`src/rtl/serial_alu_ctrl.sv`:
```
// serial_alu_ctrl
// Bit-serial sequencer around a single 1-bit ALU slice (AND/OR/ADD/SUB/SLT/NOR).
// A start request captures both operands and the control word. The slice then
// processes one bit per cycle, LSB first, and carries between bits. The full
// WIDTH-bit result and its flags are presented together when the operation ends.
//
// Ports:
//   clk      - rising-edge clock
//   rst      - synchronous, active-high reset; aborts any operation in flight
//   start    - request; sampled only in IDLE or DONE
//   alu_ctl  - {ainvert, bnegate, op[1:0]}; captured with start
//   a, b     - WIDTH-bit operands; captured with start
//   busy     - high while bits are being processed
//   done     - one-cycle pulse; result and flags are valid from this cycle
//   result   - operation result; held until the next operation completes
//   zero     - result == 0
//   overflow - signed overflow (ADD/SUB/SLT only)
//   cout     - carry out of the MSB (ADD/SUB/SLT only)

module serial_alu_ctrl #(
  parameter int WIDTH = 8,
  parameter int CW    = $clog2(WIDTH)
) (
  input  logic             clk,
  input  logic             rst,
  input  logic             start,
  input  logic [3:0]       alu_ctl,
  input  logic [WIDTH-1:0] a,
  input  logic [WIDTH-1:0] b,
  output logic             busy,
  output logic             done,
  output logic [WIDTH-1:0] result,
  output logic             zero,
  output logic             overflow,
  output logic             cout
);

  typedef enum logic [1:0] {IDLE, RUN, DONE} state_t;

  localparam logic [CW-1:0] LAST = CW'(WIDTH - 1);

  state_t           state;
  logic [CW-1:0]    cnt;
  logic [3:0]       ctl;
  logic [WIDTH-1:0] a_sh;
  logic [WIDTH-1:0] b_sh;
  // Holds the low WIDTH-1 result bits. The MSB comes straight from the slice
  // on the final cycle, so it never needs a register of its own.
  logic [WIDTH-2:0] res_sh;
  logic             carry;

  logic             ainvert;
  logic             bnegate;
  logic [1:0]       op;
  logic             slice_a;
  logic             slice_b;
  logic             slice_cin;
  logic             slice_sum;
  logic             slice_cout;
  logic             slice_out;
  logic             legal;
  logic             arith;
  logic             is_slt;
  logic             msb_ovf;
  logic [WIDTH-1:0] full_res;
  logic [WIDTH-1:0] final_res;

  assign ainvert = ctl[3];
  assign bnegate = ctl[2];
  assign op      = ctl[1:0];

  // The shared 1-bit slice. On bit 0, the carry-in is bnegate, which supplies
  // the +1 of the two's-complement subtract.
  always_comb begin
    slice_a    = a_sh[0] ^ ainvert;
    slice_b    = b_sh[0] ^ bnegate;
    slice_cin  = (cnt == '0) ? bnegate : carry;
    slice_sum  = slice_a ^ slice_b ^ slice_cin;
    slice_cout = (slice_a & slice_b) | (slice_a & slice_cin) | (slice_b & slice_cin);
    case (op)
      2'b00:   slice_out = slice_a & slice_b;
      2'b01:   slice_out = slice_a | slice_b;
      default: slice_out = slice_sum;
    endcase
  end

  // The values below are only meaningful on the final (MSB) cycle. At that
  // point the slice carry-in and carry-out give the signed overflow.
  // SLT replaces the assembled difference with the overflow-corrected sign bit.
  always_comb begin
    case (ctl)
      4'b0000, 4'b0001, 4'b0010, 4'b0110, 4'b0111, 4'b1100: legal = 1'b1;
      default:                                             legal = 1'b0;
    endcase
    arith    = legal & op[1];
    is_slt   = (ctl == 4'b0111);
    msb_ovf  = slice_cin ^ slice_cout;
    full_res = {slice_out, res_sh};
    if (!legal)
      final_res = '0;
    else if (is_slt)
      final_res = {{(WIDTH-1){1'b0}}, slice_sum ^ msb_ovf};
    else
      final_res = full_res;
  end

  // Sequencer. The visible result and flags change only when the operation
  // completes, so they keep the previous operation's values throughout RUN.
  always_ff @(posedge clk) begin
    if (rst) begin
      state    <= IDLE;
      busy     <= 1'b0;
      done     <= 1'b0;
      result   <= '0;
      zero     <= 1'b0;
      overflow <= 1'b0;
      cout     <= 1'b0;
      cnt      <= '0;
      carry    <= 1'b0;
      ctl      <= '0;
      a_sh     <= '0;
      b_sh     <= '0;
      res_sh   <= '0;
    end else begin
      case (state)
        IDLE, DONE: begin
          done <= 1'b0;
          if (start) begin
            state <= RUN;
            busy  <= 1'b1;
            cnt   <= '0;
            carry <= 1'b0;
            ctl   <= alu_ctl;
            a_sh  <= a;
            b_sh  <= b;
          end else begin
            state <= IDLE;
          end
        end
        RUN: begin
          a_sh   <= a_sh >> 1;
          b_sh   <= b_sh >> 1;
          res_sh <= full_res[WIDTH-1:1];
          carry  <= slice_cout;
          if (cnt == LAST) begin
            cnt      <= '0;
            state    <= DONE;
            busy     <= 1'b0;
            done     <= 1'b1;
            result   <= final_res;
            zero     <= (final_res == '0);
            overflow <= arith & msb_ovf;
            cout     <= arith & slice_cout;
          end else begin
            cnt <= cnt + 1'b1;
          end
        end
        default: begin
          state <= IDLE;
          busy  <= 1'b0;
          done  <= 1'b0;
        end
      endcase
    end
  end

endmodule

```
`config.mk`:
```
export PLATFORM = asap7
export DESIGN_NAME = serial_alu_ctrl
export DESIGN_NICKNAME = d
export VERILOG_FILES = /design/src/rtl/serial_alu_ctrl.sv
export SDC_FILE = /design/constraint.sdc
export NUM_CORES = 1
export LEC_CHECK = 0
export CORE_ASPECT_RATIO = 0.75
export CORE_MARGIN = 2.5
export CORE_UTILIZATION = 50
export CORNER = TC
export CTS_CLUSTER_DIAMETER = 15
export DETAILED_ROUTE_END_ITERATION = 8
export DONT_BUFFER_PORTS = 1
export PLACE_DENSITY = 0.79
export SYNTH_ARGS = -nofsm -noshare
export SYNTH_HDL_FRONTEND = slang
export SYNTH_SLANG_ARGS = --single-unit
```
`constraint.sdc`:
```
# times in ps, capacitances in fF
create_clock -name clk -period 290 [get_ports clk]
set_input_delay 29 -clock clk [delete_from_list [all_inputs] [get_ports clk]]
set_output_delay 29 -clock clk [all_outputs]
set_load 1 [all_outputs]
```
==> reports/results.txt, run 1 <==
The cell count after placement was 302. Post-synthesis cell type with the largest combined area: DFFHQNx1. Counting distinct cell types in the post-synthesis netlist gives 32. From left edge to right edge, the die measures 14.38 µm. The M2 wire length is 250 µm, and the maximum fanout encountered on the critical timing path is 3. Walking the worst path, the cells encountered are AND4x1 -> AO21x2 -> FAx1 -> NAND2x1 -> OA211x2 -> OA211x2 -> OA21x2. In this run the cell area measured after placement is 34.19 µm². On the critical path, the stage with the largest delay is an instance of DFFHQNx1. In the synthesized netlist, the number of instances is 255. The final clock skew is 5.650 ps. No sink is reached through more buffers than the 2 on the longest clock path. The areal power density over the cells came out at 10570 nW/µm².

In the detailed route, the total length drawn on M4 is 75 µm. The repair_antennas step left the layout with diodes totalling 0. The overall power consumption is 0.3885 mW. The number of vias per cell after detailed routing came out at 6.794.

In this run the worst hold path is classified as in2reg. During placement, the flow inserted port buffers numbering 0. Kind of critical path: reg2reg. The cell seen most often among critical-path stages is OA211x2.

For the worst setup path, the data arrival time is 333 ps. The share of layout cells above drive strength 1 was 0.3825. The die is 12.04 µm tall. The finished layout holds 335 standard cells, fillers aside. The synthesized net count was 280. The utilization after layout was 0.5827; the M3 wire length was 263 µm. After detailed routing, the average wire length per cell comes to 1.869 µm. By area the synthesized netlist is led by DFFHQNx1, OA211x2, OA21x2. Max-cap violations in this run came to 0. The flow ran to the end, and the final reports show no timing, DRC or antenna violations.

The total CTS buffers was 5; the post-layout minimum cycle time was 286.1 ps. The number of design rule violations left after detail routing came out at 0. In the synthesized netlist the dominant register cell turns out to be DFFHQNx1. The first global-routing pass estimated 992 µm of wire. The floorplan step defined a die boundary enclosing 173.1 µm².

After routing the design area is 36.74 µm². The run gives 31.33 nW as the leakage power summed over all cells. After layout, the worst setup slack is 3.896 ps.

The share of the synthesized area in the top cell type was 0.4065. 36 I/O pins were placed. After floorplanning, the core was divided into 25 placement rows.

In this run the standard cell core region covers 63.06 µm². The most common cell after layout, fill and taps aside is DFFHQNx1. The tools report the number of slew-limit violations in the final report as 0. The via total after detailed routing was 2276.

The delay of the slowest cell on the worst path was 71 ps; the clock sink count was 46. The final count of negative-setup-slack endpoints is 0, and the count of TritonRoute iterations in the first routing pass is 4. The number of antenna-violating nets in the routed design was 0; the clock-pin slew of the registers on the worst-case setup and hold paths was 43 ps. The worst setup path is launched from a flip-flop. Counting flops and latches in the post-synthesis netlist gives 46.

Entering global routing, the biggest net connects 24 pins. For the global-route congestion overflow total, the log shows 0. Via count of the first global-routing pass: 2071. The count of warnings emitted by yosys was 1; the pre-CTS worst setup slack was 3.022 ps. The cell area after synthesis came out at 33.00 µm². At the worst endpoint, the required time is 337 ps. The aggregate global-route resource usage is 0.04297. For this block, the initial DRC count from the detailed router was 85. The tools report the sum of routed wire length over all layers as 626 µm.

The layout-stage area growth over the synthesis result came out at 11.36%. The worst relative slew slack came out at 0.6881. The setup total negative slack is 0 ps. The root buffer cell is BUFx2. The share of async-settable or async-resettable flops after synthesis works out to 0. Derived from the worst setup path, the maximum achievable clock frequency is 3495 MHz. Across the VDD grid, the largest voltage drop is 2548 µV.

The sequential area share after synthesis was 0.4065. The net count of the finished layout is 309, and the pin slew with the least headroom to its limit is 99.79 ps. The tools report the starting density of the core as 0.5232. The clock latency reported for the late side of the worst-skew pair is 57 ps. Leaving out fill and tap cells, the most frequent cells in the layout are DFFHQNx1, INVx1, BUFx2. After legalization and detailed placement, the total HPWL measured 456.8 µm. The congestion estimate from routability-driven global placement came to 0.5383. The final worst-path cycle share is 0.9866. Dividing the synthesized area by the synthesized cell count gives 0.1294 µm². The worst setup path is captured at a flip-flop. The H-tree depth reported by CTS was 2; the final hold violation count was 0. TritonCTS built the clock tree. The tightest hold path in the finished design has a slack of 3.622 ps.
==> critical path: cells and delay by family, from the launching register on <==
kind | cells | cell delay, ps
flip-flops | 1 | 71
adder cells (fa/ha/maj) | 1 | 52
AND/OR/NAND/NOR | 2 | 57
AO/OA/AOI/OAI | 4 | 97
==> report_power, final <==
group          internal, mW  switching [mW]
Clock                0.0324          0.0637
Combinational        0.0410          0.0425
Sequential            0.200         0.00949
==> Yosys cell counts (9+ instances only) <==
cell / number
AOI21x1: 9
OR3x1: 10
NOR2x1: 18
BUFx2: 10
OR2x2: 11
OA21x2: 20
DFFHQNx1: 46
INVx1: 38
AO32x1: 11
NAND2x1: 14
OA211x2: 18
==> registers in the layout (all words and copies together) (netlist names), 2 cells and up <==
register,flops
res_sh,7
result,8
cnt,3
ctl,4
b_sh,8
a_sh,8
state,2
==> cell type report <==
cell class,count,area (µm²)
Clock buffer,7,0.5978
Sequential cell,46,13.41
Multi-Input combinational cell,153,16.34
Timing Repair Buffer,38,3.047
Inverter,40,1.779
Fill cell,336,26.32
Tap cell,50,1.458
Clock inverter,1,0.1021
==> metal layers <==
layer  share of wire  track usage  vias up
M7                 0            0        -
M4              0.12      0.02181       27
M1                 -            -      908
M3              0.42      0.07184      148
M5             0.058      0.01924        0
M2              0.40      0.09849     1193
M6                 0            0        0
==> cell families (layout without fill, tap and decap cells) <==
kind of cell | after synthesis | count (layout) | share of synthesized area
xor+xnor | 2 | 2 | 0.01061
flops | 46 | 46 | 0.4065
fa+ha+maj | 3 | 3 | 0.01635
simple gates | 74 | 74 | 0.2108
buf+inv | 56 | 86 | 0.09810
compound gates | 74 | 74 | 0.2576
==> worst paths after layout <==
path / from / end / slack (ps) / depth (start not counted)
worst max register to register: ctl[2] / zero / 4 / 7
worst max-delay path: ctl[2] / zero / 4 / 7
worst min-delay path: alu_ctl[3] / ctl[3] / 4 / 2
worst min register to register: a_sh[3] / a_sh[2] / 57 / 1
==> what timing repair did <==
action | 4_1_cts | 5_1_grt
setup endpoints to repair | 0 | 1
resized for setup | 0 | 0
hold buffers | 21 | 2
endpoints found under the hold margin | 30 | 2
setup buffers | 0 | 2
Note: power is estimated with default switching activity, not from simulation.
==> run 2: changes to the inputs <==
Settings changed: CORE_UTILIZATION 50 to 39, PLACE_DENSITY 0.79 to 0.67.
==> reports/results.txt, run 2 (same netlist as run 1, synthesis figures left out) <==
M4 layer usage reported by global route: 0.02286. The final clock skew is 5.081 ps. After detailed routing, the total wire length is 627 µm. The tools report the routing usage on M3 as 0.05763. The path class of the lowest-slack min-delay path is in2reg. The run finished with clean final reports. Dividing the detail-routed wire length by the instance count gives 1.844 µm. TritonCTS built the clock tree. The analysis attributes to cell leakage a power of 31.58 nW. The run gives 2 as the H-tree depth reported by CTS. In the layout the commonest cells are DFFHQNx1, INVx1, BUFx2. The layout-stage area growth over the synthesis result is 12.15%, and the clock latency reported for the late side of the worst-skew pair is 56 ps.

The starting density of the core came out at 0.4145. The M2 usage was 0.09063. Across the run, the number of max-cap violations was 0. The tools report the utilization after layout as 0.4648. The total CTS buffers is 5, and the final count of negative-setup-slack endpoints is 0. The tools report the global-route congestion overflow total as 0. The number of antenna-violating nets in the routed design was 0.

The first global-routing pass estimated 988 µm of wire. The critical path is of the reg2reg type. The cell count after placement is 309.

STA classifies the critical path startpoint as a flip-flop. The clock sink count came out at 46. The run gives 0.03724 as the aggregate global-route resource usage. The die covers 202.5 µm². After floorplanning, the core was divided into 28 placement rows. At the end of the flow, the number of nets in the layout was 309.

Summing all placed instances gives a cell area of 34.45 µm². The busiest layer in global routing is M2. Once the clock tree was built, the resizer swapped 0 gates to a different size. Data on the critical path is required at its endpoint by 334 ps. Leaving out fill and tap cells, the most frequent cell in the layout is DFFHQNx1. Placed wire-length estimate: 462 µm. The share of layout cells above drive strength 1 works out to 0.3803. The floorplan step defined a core boundary enclosing 79.61 µm².

In the final layout, the registers with the most flip-flops are a_sh: 8 flops, b_sh: 8 flops, result: 8 flops. Summing over every cut layer, the via total after detailed routing is 2240. Final worst-path cycle share: 0.9933. Setup repair after global routing could not meet its margin everywhere. The clock-pin slew of the registers on the worst-case setup and hold paths is 42 ps, and the final-layout worst hold slack is 5.018 ps. Top achievable clock speed: 3471 MHz.

For this run, the detailed router's first-pass iteration total came to 4. The tools report the number of design rule violations left after detail routing as 0. The tools report the cell area after layout as 37.00 µm². In this run the horizontal extent of the chip is 15.62 µm. The final instance count without filler cells is 340. The tree is rooted in a BUFx2. The diode insertion count for antenna repair was 0. The areal power density over the cells works out to 10750 nW/µm². For the global placement routability congestion, the log shows 0.5496. Dividing the detail-routed via count by the number of cells gives 6.588. Entering global routing, the biggest net connects 24 pins.

The maximum fanout encountered on the critical timing path was 3. Counting I/O delays and the setup requirement, the final critical path takes 288.1 ps. The die is 12.97 µm tall. The clock passes through at most 2 buffers. Via count of the first global-routing pass: 1978. The pin slew with the least headroom to its limit came out at 130.8 ps.

Type of element capturing the critical path: a flip-flop. The number of I/O pins is 36, and the number of I/O port buffers is 0. The worst relative slew slack is 0.5914, and the final hold violation count is 0. The worst-case IR drop observed on VDD is 3887 µV.

In this run, the number of DRC markers left after iteration 0 of detailed routing was 82. Signal arrival time at the worst endpoint: 332 ps. The number of slew-limit violations in the final report is 0.
[run 2: changes by cell type in the layout (fill, tap and decap cells not counted), sizes merged]
cell,delta
INV,-1
[run 2: stage by stage]
stage | total power, mW | setup TNS, ps | worst slack, ps
6_report | 0.3979 | 0 | 1.939
2_1_floorplan | 0.2873 | 0 | 1.465
5_1_grt | 0.4085 | -8.750 | -8.750
4_1_cts | 0.3989 | 0 | 2.126
3_5_place_dp | 0.2937 | 0 | 4.805
3_3_place_gp | 0.2928 | 0 | 12.75
[run 2: path summary, 6_finish.rpt]
path | slack, ps | depth (start not counted) | start | endpoint
worst max register to register | 2 | 7 | ctl[2] | zero
worst min register to register | 56 | 1 | a_sh[3] | a_sh[2]
worst min-delay path | 5 | 2 | alu_ctl[1] | ctl[1]
worst max-delay path | 2 | 7 | ctl[2] | zero
[run 2: area by class of cell]
| type | instances | area [µm²] |
|---|---|---|
| Sequential cell | 46 | 13.41 |
| Clock buffer | 7 | 0.7727 |
| Timing Repair Buffer | 38 | 3.062 |
| Fill cell | 396 | 42.60 |
| Tap cell | 56 | 1.633 |
| Multi-Input combinational cell | 153 | 16.34 |
| Inverter | 40 | 1.779 |
[run 2: repair_timing]
action,CTS,global route
hold buffers,20,2
setup buffers,0,2
hold endpoints to repair,30,2
endpoints found under the setup margin,0,1
[run 2: worst max-delay path, stage by stage (launching register included)]
cell,delay [ps]
DFFHQNx1,71
AND4x1,34
AO21x2,22
FAx1,51
NAND2x1,24
OA211x2,28
OA211x2,25
OA21x2,20
[run 2: power by group]
group,internal [mW],switching [mW],leakage [nW]
clock,0.0465,0.0589,0.955
combinational,0.0416,0.0419,20.4
sequential,0.200,0.00941,10.3
[run 2: routing by layer]
metal,vias to the layer above,wire length [µm]
M3,136,249
M1,906,-
M6,0,0
M7,-,0
M4,24,77
M2,1174,273
M5,0,26
==> run 3: changes to the inputs <==
Settings changed: ABC_AREA from default to 1.
==> reports/results.txt, run 3 <==
The run gives 342 as the net count of the finished layout. The share of the synthesized area in compound gates (AO/OA/AOI/OAI) works out to 0.3062. The run gives 2.905 ps as the final clock skew.

The design draws 0.4256 mW. The final count of negative-setup-slack endpoints was 3. The post-synthesis cell type with the largest combined area was DFFHQNx1. In this run the number of H-tree levels came out at 2.

In this run, the number of DRC markers left after iteration 0 of detailed routing was 63. The share of the synthesized netlist area taken by xor and xnor gates was 0.009582; the post-synthesis simple-gate area fraction was 0.1651. The synthesized-area fraction occupied by adder cells works out to 0.01220.

The flow ran to the end, but the final reports show violations. The number of vias per cell after detailed routing is 6.174. The mean instance size in the synthesized netlist is 0.1217 µm², and the largest net degree at the start of global routing is 40. The longest clock path from root to sink contains 2 buffers. The number of I/O port buffers was 0. The first global-routing pass estimated 1037 µm of wire. Sequential cell fraction of total power: 0.489. Most common cell after layout, fill and taps aside: DFFHQNx1.

The diode insertion count for antenna repair was 0. The later pin in the worst-skew pair is clocked with a latency of 57 ps. The wire-length estimate of the detail-placed layout is 490.3 µm.

For the count of warnings emitted by yosys, the log shows 1. For the final-layout worst hold slack, the log shows -37.25 ps. Subtracting the final worst setup slack from the clock period gives 304.4 ps.

The commonest cells after synthesis are INVx1, DFFHQNx1, AO21x1, OA21x2, AND2x2. The die is 15.70 µm wide. The number of storage elements in the synthesis netlist is 46, and the cell area after layout is 38.75 µm². The checks that failed: negative hold slack, negative setup slack.

The run gives 2179 as the via count of the first global-routing pass. The combinational family with the most area after synthesis is compound AO/OA/AOI/OAI gates. Counting every net in the synthesized netlist gives 300. The starting density of the core was 0.4162. The clock-pin slew of the registers on the worst-case setup and hold paths is 25 ps. Internal power comes to 0.3069 mW.

Relative to the synthesized area, the layout overhead comes to 15.77%. The largest registers in the layout are a_sh: 8 flops, b_sh: 8 flops, result: 8 flops. The filler cell count in the final layout came out at 404.

The worst setup path is captured at a flip-flop. Full die area: 204.4 µm². The critical path is of the reg2reg type. Clock tree synthesis found a total of 46 sinks.

In the layout the commonest cells are DFFHQNx1, INVx1, OA21x2, AO21x1, BUFx2. Setup repair after global routing could not meet its margin everywhere. The die span in y is 13.02 µm, and the number of distinct library cell variants in the gate-level netlist after synthesis is 22. For the worst setup path, the data arrival time is 350 ps. Among all cell types in the netlist, the one instantiated most often is INVx1.

The number of clock buffers added by TritonCTS is 5. For this design the static power due to leakage is 35.05 nW. The share of async-settable or async-resettable flops after synthesis was 0. The count of nets left with antenna violations once routing finished came out at 0.

TritonCTS built the clock tree. For this design the total switching power over the nets is 0.1187 mW. The share of the synthesized area in the top cell type came out at 0.4007.

The initialized floorplan defines 28 standard-cell rows. The switching power share of the total was 0.2789. Before antenna repair, the detailed router went through 4 iterations. The main flop type after synthesis is DFFHQNx1.

After global routing the overflow that remains totals 0. Counting tap cells, the placed design contains a total of 341 instances. The share of layout cells above drive strength 1 was 0.3868; the final hold violation count was 2. The areal power density over the cells was 10980 nW/µm²; the number of slew-limit violations in the final report was 0.

The logs give 641 µm for the sum of routed wire length over all layers and 36.01 µm² for the standard cell area after detailed placement. Dividing the detail-routed wire length by the instance count gives 1.714 µm. The pin slew with the least headroom to its limit works out to 95.00 ps. The final critical-path setup slack came out at -14.44 ps. The global placement routability congestion is 0.5213. The run gives 374 as the final instance count without filler cells.

For this run, the top clock speed supported by timing is 3285 MHz. In this run the cell area of the synthesized design comes to 33.48 µm². Utilization after layout: 0.4819. For the instance count of the mapped netlist, the log shows 275. The tools report the worst endpoint required time as 335 ps.

The worst setup path is launched from a flip-flop. The tools report the share of total power in combinational logic as 0.242. The aggregate global-route resource usage is 0.03912, and the number of design rule violations left after detail routing is 0.

Maximum fanout encountered on the critical timing path: 3. The logs give 0 for the number of maximum-capacitance constraint violations and 0.268 for the relative contribution of the clock network to total power. For this design the top-level I/O count stands at 36. The final worst-path cycle share was 1.050; the sequential area share after synthesis was 0.4007. The logs give 80.42 µm² for the floorplan core area and 0.7031 for the worst relative slew slack. VDD sags by at most 5330 µV. The tools report the count of hold buffers inserted by post-cts repair as 24. CTS placed an instance of BUFx4 at the clock tree root. The worst hold path belongs to the class in2reg. In the post-synthesis netlist, the biggest area contributors are DFFHQNx1, OA21x2, AO21x1. The tools report the via total after detailed routing as 2309.
==> run 3: changes by cell type after synthesis, sizes merged, moves of 9 or more <==
cell / previous run / this run
AND2: 7 / 20
OR2: 11 / 0
INV: 40 / 53
OR3: 10 / 1
OA211: 18 / 8
AO21: 8 / 27
==> run 3: logic make-up (layout without fill, tap and decap cells) <==
logic type	Yosys count	count (layout)
flops	46	46
xor+xnor	2	2
simple gates	61	61
buf+inv	66	109
compound gates	98	98
fa+ha+maj	2	2
==> run 3: critical path, stage by stage (launching register included) <==
cell and delay [ps]:
DFFHQNx1 61, INVx2 10, OR3x1 34, AND2x2 27, NOR2x2 12, INVx2 9, FAx1 41, AND2x2 27
AOI21x1 20, AOI21x1 14, NOR2x1 15, NAND2x1 11, AOI21x1 12
==> run 3: worst paths after layout <==
check	from	to	slack, ps	depth (start not counted)
min reg2reg	res_sh[6]	res_sh[5]	69	2
max reg2reg	cnt[0]	zero	-14	12
min	rst	zero	-37	1
max	cnt[0]	zero	-14	12
==> run 3: through the flow <==
stage	hold slack (ps)	worst slack (ps)	setup TNS (ps)
after detailed placement	25.12	-17.64	-27.01
after global routing	-39.43	-30.22	-70.42
after CTS	-39.48	-15.77	-30.83
after floorplan	23.71	-24.73	-31.29
after global placement	25.07	-13.83	-19.85
final	-37.25	-14.44	-26.23
==> run 3: power groups by stage <==
stage               Combinational [mW]  Clock [mW]  Sequential [mW]
finish                           0.103       0.114            0.208
global route                     0.109       0.121            0.209
CTS                              0.103       0.116            0.208
detailed placement              0.0974           0            0.216
global placement                0.0966           0            0.216
floorplan                       0.0808           0            0.216
==> run 3: metal layers <==
layer	GRT usage	wire length (µm)	vias to the layer above
M2	0.09036	278	1202
M3	0.06336	252	103
M7	0	0	-
M5	0.01140	28	0
M6	0	0	0
M4	0.02747	82	27
M1	-	-	977
==> run 3: area by class of cell <==
| cell class | count | area, µm² | area share |
|---|---|---|---|
| inverter | 53 | 2.449 | 0.06321 |
| tap | 56 | 1.633 | 0.04214 |
| clock buffer | 8 | 0.9040 | 0.02333 |
| timing repair buffer | 48 | 3.849 | 0.09932 |
| multi-input combinational | 163 | 16.50 | 0.4259 |
| sequential | 46 | 13.41 | 0.3461 |
==> run 3: what timing repair did <==
item / 4_1_cts / 5_1_grt
setup buffers: 0 / 1
setup endpoints to repair: 3 / 3
gates resized for setup: 0 / 0
hold endpoints to repair: 16 / 2
pin swaps: 0 / 1
